File: config.mk
export PLATFORM = asap7
export DESIGN_NAME = keypad_encoder
export DESIGN_NICKNAME = d
export VERILOG_FILES = /design/src/rtl/keypad_encoder.sv
export SDC_FILE = /design/constraint.sdc
export NUM_CORES = 1
export LEC_CHECK = 0
export BUFFER_PORTS_ARGS = -buffer_cell BUFx2_ASAP7_75t_R
export CORE_MARGIN = 2
export CORE_UTILIZATION = 59
export CORNER = WC
export DETAILED_ROUTE_END_ITERATION = 7
export PLACE_DENSITY = 0.79
export RECOVER_POWER = 25
export SLEW_MARGIN = 20
export SYNTH_ARGS = -nofsm -noshare
export SYNTH_HDL_FRONTEND = slang
export SYNTH_SLANG_ARGS = --single-unit
File: constraint.sdc
# times in ps, capacitances in fF
create_clock -name clock -period 560 [get_ports clock]
set_input_delay 112 -clock clock [delete_from_list [all_inputs] [get_ports clock]]
set_output_delay 112 -clock clock [all_outputs]
set_load 2 [all_outputs]
File: src/rtl/keypad_encoder.sv
// Digit-entry front end: synchronises and debounces ten raw digit keys, encodes the
// accepted key to BCD and issues one active-low load strobe per press.
//
// state    | meaning
// IDLE     | panel released, waiting for a single clean key while entry is enabled
// DEBOUNCE | candidate key must stay unchanged for DEBOUNCE_CYCLES cycles
// LOAD     | one-cycle strobe; data holds the accepted digit
// RELEASE  | waiting for DEBOUNCE_CYCLES cycles of a fully released panel
module keypad_encoder #(
  parameter int DEBOUNCE_CYCLES = 16,
  parameter int MAX_DIGITS      = 3
) (
  input  logic       clock,
  input  logic       clrn,
  input  logic [9:0] keys,
  input  logic       en,
  input  logic       digit_clr,
  output logic [3:0] data,
  output logic       loadn,
  output logic [1:0] digit_cnt,
  output logic       full
);

  localparam int CW = $clog2(DEBOUNCE_CYCLES);
  localparam logic [CW-1:0] CNT_LAST = CW'(DEBOUNCE_CYCLES - 1);
  localparam logic [1:0] CNT_MAX = 2'(MAX_DIGITS);

  typedef enum logic [1:0] {IDLE, DEBOUNCE, LOAD, RELEASE} state_t;

  state_t        state, state_nxt;
  logic [9:0]    sync1, ks;
  logic [9:0]    cand, cand_nxt;
  logic [CW-1:0] cnt, cnt_nxt;
  logic [3:0]    data_nxt;
  logic          loadn_nxt;
  logic [1:0]    digit_cnt_nxt;
  logic          ks_valid;

  function automatic logic [3:0] bcd_of(input logic [9:0] v);
    logic [3:0] r;
    r = 4'd0;
    for (int i = 0; i < 10; i++) begin
      if (v[i]) r = 4'(i);
    end
    return r;
  endfunction

  // Exactly one key down; chords and an empty panel are never a press.
  assign ks_valid = (ks != 10'd0) && ((ks & (ks - 10'd1)) == 10'd0);
  assign full     = (digit_cnt == CNT_MAX);

  always_ff @(posedge clock or negedge clrn) begin
    if (!clrn) begin
      state     <= IDLE;
      sync1     <= '0;
      ks        <= '0;
      cand      <= '0;
      cnt       <= '0;
      data      <= 4'd0;
      loadn     <= 1'b1;
      digit_cnt <= 2'd0;
    end else begin
      state     <= state_nxt;
      sync1     <= keys;
      ks        <= sync1;
      cand      <= cand_nxt;
      cnt       <= cnt_nxt;
      data      <= data_nxt;
      loadn     <= loadn_nxt;
      digit_cnt <= digit_cnt_nxt;
    end
  end

  always_comb begin
    state_nxt = state;
    cand_nxt  = cand;
    cnt_nxt   = cnt;
    case (state)
      IDLE: begin
        if (en && ks_valid && !full) begin
          state_nxt = DEBOUNCE;
          cand_nxt  = ks;
        end
      end
      DEBOUNCE: begin
        // Losing enable sends us to RELEASE so a key held across en returning never loads.
        if (!en)                  state_nxt = RELEASE;
        else if (ks != cand)      state_nxt = IDLE;
        else if (cnt == CNT_LAST) state_nxt = LOAD;
        else                      cnt_nxt   = cnt + 1'b1;
      end
      LOAD: state_nxt = RELEASE;
      RELEASE: begin
        if (ks != 10'd0)          cnt_nxt   = '0;
        else if (cnt == CNT_LAST) state_nxt = IDLE;
        else                      cnt_nxt   = cnt + 1'b1;
      end
      default: state_nxt = IDLE;
    endcase
    if (state_nxt != state) cnt_nxt = '0;
  end

  always_comb begin
    loadn_nxt     = (state_nxt != LOAD);
    data_nxt      = data;
    digit_cnt_nxt = digit_cnt;
    if (state_nxt == LOAD) data_nxt = bcd_of(cand);
    // A clear landing on the LOAD cycle still counts the digit being loaded.
    if (state == LOAD) begin
      if (digit_clr)                 digit_cnt_nxt = 2'd1;
      else if (digit_cnt != CNT_MAX) digit_cnt_nxt = digit_cnt + 2'd1;
    end else if (digit_clr) begin
      digit_cnt_nxt = 2'd0;
    end
  end

endmodule

==> reports/qor.csv, run 1 <==
metric,value,unit
vias_per_cell,6.36,
wl_per_cell,1.65,um
cts_tree,built,
power_leakage,0.322,uW
end_kind,register,
syn2layout_area_growth,17.3,%
drive_gt1_frac,0.260,
place_area,34.7,um^2
cts_sinks,43,
ios,22,
yosys.area.top_type,DFFASRHQNx1,
combPwrFrac,0.077,
die_h,11.2,um
hold_buffers,0,
synthCells,178,
critPathSlowestCell,DFFASRHQNx1,
setup_viol,0,
core-area,47.7,um^2
numCtsBuffers,5,
start_util,0.633,
multi_input_area,12.0,um^2
netlist_area,30.2,um^2
htreeDepth,2,
fmax,1940,MHz
status,finished clean,
ant_nets,0,
worst_slew_pin_slew,222,ps
grt_pass1_vias,1822,
gr-usage-all-layers,0.0509,
seq_area_frac_synth,0.539,
rsz0062_at_grt,false,
seq_power_share,0.539,
grt_max_degree,34,
post-route-period-util,0.918,
path_depth,6,
clock-root-buffer,BUFx2,
stdcell_area,35.5,um^2
switchingPower,28.6,uW
min_path_type,input port to register,
drtPass1Iterations,4,
clockPowerShare,0.384,
switching_share,0.271,
layout.nets,259,
routed_wl,488,um
path_max_fanout,11,
yosysWarnings,1,
gp_congestion,0.572,
slowest_delay,128,ps
vias,1884,
path_buf_inv,0,
cp_top_family,compound AO/OA/AOI/OAI gates,
peakVddDrop,0.902,mV
cts_buffer_depth,2,
register_area,16.3,um^2
synthTopCellsByArea,"DFFASRHQNx1, XNOR2x2, AOI21x1",
n_antenna_cell,0,
arrival,569,ps
grt.overflow.total,0,
layout_common_cells,"DFFASRHQNx1, TIEHIx1, BUFx2",
drt_iter0_markers,35,
die_area,125,um^2
period_minus_slack,514,ps
syn_avg_cell_area,0.170,um^2
cpMostUsedCell,OA211x2,
r2r_cells,6,
start_kind,register,
final.setup.worst_slack,45.8,ps
finalMaxSlewViolations,0,
fin_setup_tns,0,ps
place_ws,60.1,ps
yosysUniqueCellTypes,31,
hold_path_depth,1,
cts_resized,0,
dp_hpwl,394,um
synth_top_area_frac,0.539,
slew_headroom,0.305,
max-cap-violations,0,
clk_pin_slew,58,ps
finClkSkew,9.18,ps
die_w,11.2,um
hold_viol_final,0,
fill_cells,227,
power,106,uW
worstPathRequired,614,ps
critPathKind,register to register,
rows,25,
route.detailed.drc,0,
port-buffer-count,21,
p_int,76.7,uW
postCtsSetupRepairBufs,0,
crit_chain,"AO32x1, OA211x2, OA211x2, NAND3x2, AND4x1, AO21x2",
insertion_delay,82,ps
power_per_cell_area,2980,mW/mm^2
grt_pass1_wl,830,um
ys_ff_latch,43,
==> layout make-up <==
class | count | area share
clock buffer | 7 | 0.0210
clock inverter | 1 | 0.00206
inverter | 26 | 0.0321
multi-input combinational | 100 | 0.338
sequential | 43 | 0.460
tap | 50 | 0.0411
tie | 43 | 0.0530
timing repair buffer | 26 | 0.0534
==> logic make-up (layout without fill, tap and decap cells) <==
kind of cell / after synthesis / in the layout / synth area share
buffers and inverters: 34 / 60 / 0.0632
AO/OA/AOI/OAI: 45 / 45 / 0.173
AND/OR/NAND/NOR: 43 / 43 / 0.160
other: 1 / 43 / 0.00145
flip-flops: 43 / 43 / 0.539
XOR/XNOR: 12 / 12 / 0.0636
==> flip-flops by register name (all words and copies together), names as in the netlist <==
name       flops
cand          10
sync1         10
state          2
data           4
cnt            4
ks            10
loadn          1
digit_cnt      2
==> power groups by stage <==
stage          registers, uW  logic [uW]  clock network [uW]
2_1_floorplan           58.4        5.06                   0
4_1_cts                 56.9        8.04                40.8
3_3_place_gp            58.5        7.90                   0
6_report                56.9        8.15                40.5
3_5_place_dp            58.6        8.04                   0
5_1_grt                 57.1        8.58                43.4
==> per-stage QoR <==
stage	utilization	hold slack (ps)	instances
finish	0.743	19.6	296
global route	0.743	11.4	296
CTS	0.743	19.2	296
detailed placement	0.726	69.4	288
global placement	0.726	67.8	288
floorplan	-	67.2	220
==> synthesized netlist by cell type <==
cell and n:
AND5x2 1, XNOR2x2 12, AO21x2 2, AOI22x1 2
OR3x1 3, AO32x1 2, OA22x2 1, AOI21x1 15
AND4x1 13, DFFASRHQNx1 43, OA211x2 5, BUFx2 5
BUFx6f 2, NAND2x1 5, AO21x1 7, AND3x1 5
INVx1 26, NAND3x2 2, BUFx4f 1, NOR2x1 2
OAI21x1 5, TIEHIx1 1, AND5x1 2, AO31x2 1
OA21x2 3, AO22x1 1, AND2x2 2, OAI22x1 1
OR4x1 6, NOR3x1 1, NAND2x2 1
==> routing by layer <==
metal,GRT usage,vias up,wire length [um]
M7,0,-,0
M4,0.0208,22,40
M2,0.100,1045,161
M6,0,0,0
M3,0.112,112,273
M5,0.0127,0,13
M1,-,705,-
==> path summary, 6_finish.rpt <==
kind,from,slack (ps),to
worst min-delay path,keys[0],20,sync1[0]
worst max-delay path,ks[0],46,data[1]
worst min register to register,sync1[4],59,ks[4]
max in group asynchronous,clrn,347,cand[8]
min in group asynchronous,clrn,56,cnt[2]
worst max register to register,ks[0],46,data[1]
Note: power is estimated with default switching activity, not from simulation.
==> run 2, diff against run 1 <==
Settings changed: HOLD_SLACK_MARGIN from default to 6.0, PLACE_DENSITY 0.79 to 0.89.
==> reports/qor.csv, run 2 (synthesis gave the netlist of run 1 again) <==
metric,value,unit,change
hold_buffers,0,,unchanged
finalMaxSlewViolations,0,,unchanged
cts_resized,0,,unchanged
stdcell_area,35.5,um^2,+0.16%
wl_m2,155,um,-3.7%
cts_buffer_depth,2,,unchanged
wl_m4,46,um,+15%
arrival,558,ps,-11 ps
max-cap-violations,0,,unchanged
setup_viol,0,,unchanged
drt_iter0_markers,45,,+29%
die_area,125,um^2,unchanged
peakVddDrop,0.889,mV,-1.4%
rows,25,,unchanged
gp_congestion,0.567,,-0.87%
routed_wl,461,um,-5.5%
core-area,47.7,um^2,unchanged
hold_viol_final,0,,unchanged
gr-usage-all-layers,0.0480,,-0.00287
path_max_fanout,11,,unchanged
numCtsBuffers,5,,unchanged
period_minus_slack,502,ps,-12.1 ps
critPathKind,register to register,,
cts_tree,built,,
wl_per_cell,1.55,um,-6.2%
grt_pass1_wl,784,um,-5.5%
rsz0062_at_grt,false,,
final_cells,298,,+0.68%
end_kind,register,,
finClkSkew,8.61,ps,-0.572 ps
start_kind,register,,
switchingPower,29.5,uW,+3.3%
hold_end,sync1[5],,
start_util,0.633,,unchanged
crit_start,ks[0],,
grt.overflow.total,0,,unchanged
ant_nets,0,,unchanged
clk_pin_slew,61,ps,+3 ps
insertion_delay,82,ps,about the same
n_antenna_cell,0,,unchanged
slew_headroom,0.355,,+0.0502
hold_path_depth,1,,unchanged
ios,22,,unchanged
layout.nets,261,,+0.77%
final.setup.worst_slack,57.9,ps,+12.1 ps
power_leakage,0.324,uW,+0.72%
grt_max_degree,32,,-5.9%
port-buffer-count,21,,unchanged
clockPowerShare,0.361,,-0.023
p_int,72.0,uW,-6.1%
drive_gt1_frac,0.266,,+0.00597
min_path_type,input port to register,,
drtPass1Iterations,3,,-1
seq_power_share,0.559,,+0.020
r2r-end,data[1],,
place_area,34.8,um^2,+0.42%
vias_per_cell,6.20,,-2.6%
fmax,1990,MHz,+2.4%
dp_cells,290,,+0.69%
vias,1847,,-2.0%
reg2reg_slack,58,ps,+12 ps
route.detailed.drc,0,,unchanged
worst_slew_pin_slew,206,ps,-16.1 ps
switching_share,0.290,,+0.0191
power_per_cell_area,2860,mW/mm^2,-3.7%
die_h,11.2,um,unchanged
hp-start,keys[5],,
layout_common_cells,"DFFASRHQNx1, TIEHIx1, BUFx2",,
worstPathRequired,616,ps,about the same
dr_wl_m3,245,um,-10%
die_w,11.2,um,unchanged
combPwrFrac,0.080,,+0.003
hold_ws,18.3,ps,-1.32 ps
syn2layout_area_growth,17.5,%,
clock-root-buffer,BUFx2,,
status,finished clean,,
fill_cells,245,,+7.9%
htreeDepth,2,,unchanged
dp_hpwl,369,um,-6.5%
r2r_cells,6,,unchanged
grt_pass1_vias,1754,,-3.7%
reg_top3,"cand (10), ks (10), sync1 (10)",,
fin_setup_tns,0,ps,unchanged
r2r-start,ks[0],,
post-route-period-util,0.897,,-0.0215
postCtsSetupRepairBufs,0,,unchanged
place_ws,69.0,ps,+8.92 ps
cts_sinks,43,,unchanged
## run 2: per-layer routing
metal | vias up | share of wire | track usage
M1 | 709 | - | -
M2 | 1020 | 0.34 | 0.0922
M3 | 104 | 0.53 | 0.101
M4 | 14 | 0.10 | 0.0237
M5 | 0 | 0.030 | 0.0170
M6 | 0 | 0 | 0
M7 | - | 0 | 0
## run 2: worst max-delay path by stage
stage | endpoint | slack (ps) | cells past startpoint
floorplan | data[1] | 95 | 6
global route | data[2] | 42 | 6
detailed placement | cand[0] | 69 | 6
global placement | data[1] | 73 | 6
finish | data[1] | 58 | 6
CTS | data[1] | 57 | 6
## run 2: power by group through the flow
stage          Clock (uW)  Combinational [uW]  Sequential (uW)
2_1_floorplan           0                5.06             58.4
3_3_place_gp            0                7.93             58.6
3_5_place_dp            0                8.07             58.7
4_1_cts              37.3                8.07             56.9
5_1_grt              39.8                8.63             57.0
6_report             36.8                8.12             56.9
## run 2: final cells by class
class                   count  area [um^2]  area share
flip-flops and latches     43         16.3       0.459
multi-input cells         100         12.0       0.337
repair buffers             28         2.04      0.0574
tie cells                  43         1.88      0.0529
well taps                  50         1.46      0.0410
inverters                  26         1.14      0.0320
clock buffers               6        0.539      0.0152
clock inverters             2        0.190     0.00533
## run 2: critical path, stage by stage, from the launching register on
cell         delay [ps]
DFFASRHQNx1         127
AO32x1               60
OA211x2              55
OA211x2              85
NAND3x2              62
AND4x1               60
AO21x2               26
## run 2: stage by stage
| step | util | total power (uW) |
|---|---|---|
| after floorplan | - | 63.4 |
| after global placement | 0.729 | 66.5 |
| after detailed placement | 0.729 | 66.7 |
| after CTS | 0.744 | 102 |
| after global routing | 0.744 | 105 |
| final | 0.744 | 102 |
==> run 3, diff against run 2 <==
Settings changed: CORE_UTILIZATION 59 to 41, HOLD_SLACK_MARGIN 6.0 to default, PLACE_DENSITY 0.89 to 0.69, SKIP_CTS_REPAIR_TIMING from default to 1.
==> reports/qor.csv, run 3 (synthesis gave the netlist of run 1 again) <==
metric,value,unit,change
slowest_delay,134,ps,+7 ps
wl_per_cell,1.59,um,+2.9%
critPathSlowestCell,DFFASRHQNx1,,
start_util,0.423,,-0.210
fill_cells,365,,+49%
die_h,12.6,um,+13%
power,100,uW,-1.6%
ios,22,,unchanged
finClkSkew,11.0,ps,+2.37 ps
htreeDepth,2,,unchanged
core-area,71.4,um^2,+50%
hold_ws,15.4,ps,-2.88 ps
clockPowerShare,0.350,,-0.011
cts_buffer_depth,2,,unchanged
dp_hpwl,383,um,+4.0%
combPwrFrac,0.081,,about the same
port-buffer-count,21,,unchanged
n_antenna_cell,0,,unchanged
setup_viol,0,,unchanged
hold_viol_final,0,,unchanged
finalMaxSlewViolations,0,,unchanged
status,finished clean,,
start_kind,register,,
post-route-period-util,0.876,,-0.0201
fmax,2040,MHz,+2.3%
numCtsBuffers,5,,unchanged
path_max_fanout,5,,-6
vias,1861,,+0.76%
gp_congestion,0.542,,-4.4%
die_area,158,um^2,+27%
grt_max_degree,32,,unchanged
drtPass1Iterations,2,,-1
path_buf_inv,0,,unchanged
die_w,12.6,um,+13%
peakVddDrop,1.14,mV,+28%
cp_top_family,simple AND/OR/NAND/NOR gates,,
slew_headroom,0.352,,-0.00259
grt_pass1_vias,1741,,-0.74%
worst_slew_pin_slew,207,ps,+0.828 ps
rsz0062_at_grt,false,,
reg_top3,"cand (10), ks (10), sync1 (10)",,
ant_nets,0,,unchanged
critPathKind,register to register,,
drt_iter0_markers,75,,+67%
seq_power_share,0.569,,+0.010
period_minus_slack,491,ps,-11.3 ps
clk_pin_slew,66,ps,+5 ps
max-cap-violations,0,,unchanged
vias_per_cell,5.98,,-3.5%
switching_share,0.315,,+0.0252
insertion_delay,85,ps,+3 ps
route.detailed.drc,0,,unchanged
use_m3,0.0756,,-0.0250
power_leakage,0.325,uW,+0.21%
gr-usage-m2,0.0838,,-0.00840
use_m4,0.0184,,-0.00528
gr-usage-all-layers,0.0382,,-0.00986
layout.nets,262,,+0.38%
syn2layout_area_growth,18.7,%,
power_per_cell_area,2790,mW/mm^2,-2.6%
switchingPower,31.5,uW,+6.9%
routed_wl,495,um,+7.4%
worstPathRequired,617,ps,about the same
cts_tree,built,,
rows,31,,+24%
cts_sinks,43,,unchanged
clock-root-buffer,BUFx2,,
layout_common_cells,"DFFASRHQNx1, TIEHIx1, BUFx2",,
end_kind,register,,
drive_gt1_frac,0.269,,+0.00295
final.setup.worst_slack,69.2,ps,+11.3 ps
min_path_type,input port to register,,
grt.overflow.total,0,,unchanged
crit_chain,"XNOR2x2, AND5x1, AND3x1, AO32x1, AND4x1, AO21x2",,
fin_setup_tns,0,ps,unchanged
arrival,548,ps,-10 ps
place_ws,80.8,ps,+11.8 ps
grt_pass1_wl,811,um,+3.4%
busiest_layer,M2,,
p_int,68.3,uW,-5.1%
[run 3: changes by cell type in the layout (fill, tap and decap cells not counted)]
| cell | delta |
|---|---|
| INVx5 | -1 |
| INVx6 | +1 |
| INVx4 | +1 |
| BUFx2 | +1 |
| BUFx8 | -1 |
[run 3: cell type report]
cell class	instances	area [um^2]	area share
Timing Repair Buffer	29	2.11	0.0589
Tie cell	43	1.88	0.0524
Sequential cell	43	16.3	0.454
Multi-Input combinational cell	100	12.0	0.334
Tap cell	62	1.81	0.0504
Inverter	26	1.14	0.0317
Clock buffer	5	0.365	0.0102
Clock inverter	3	0.292	0.00813
[run 3: metrics by stage]
stage                      util  instances  instance area, um^2
after floorplan               -        220                 32.1
after global placement    0.493        303                 35.2
after detailed placement  0.493        303                 35.2
after CTS                 0.502        311                 35.9
after global routing      0.502        311                 35.9
final                     0.502        311                 35.9
[run 3: metal layers]
layer / wire length [um] / up-vias / share of wire
M4: 44 / 12 / 0.089
M6: 0 / 0 / 0
M2: 195 / 1054 / 0.39
M3: 245 / 84 / 0.49
M7: 0 / - / 0
M5: 9 / 0 / 0.018
M1: - / 711 / -
[run 3: worst paths after layout]
path | startpoint | to | slack [ps] | cells after the start
max | cand[3] | data[2] | 69 | 6
min | keys[7] | sync1[7] | 15 | 1
min reg2reg | sync1[9] | ks[9] | 54 | 1
min in group asynchronous | clrn | cnt[1] | 50 | 1
max in group asynchronous | clrn | cand[6] | 353 | 2
max reg2reg | cand[3] | data[2] | 69 | 6
[run 3: power by group through the flow]
stage               Clock [uW]  Sequential, uW  Combinational, uW
global placement             0            58.7               7.99
detailed placement           0            58.7               8.09
finish                    35.0            57.0               8.12
CTS                       35.7            57.0               8.10
floorplan                    0            58.4               5.06
global route              38.4            57.1               8.65
[run 3: worst register-to-register path, stage delays in order (launching register included)]
cell and delay (ps):
DFFASRHQNx1 134, XNOR2x2 55, AND5x1 58, AND3x1 55, AO32x1 78, AND4x1 59, AO21x2 26
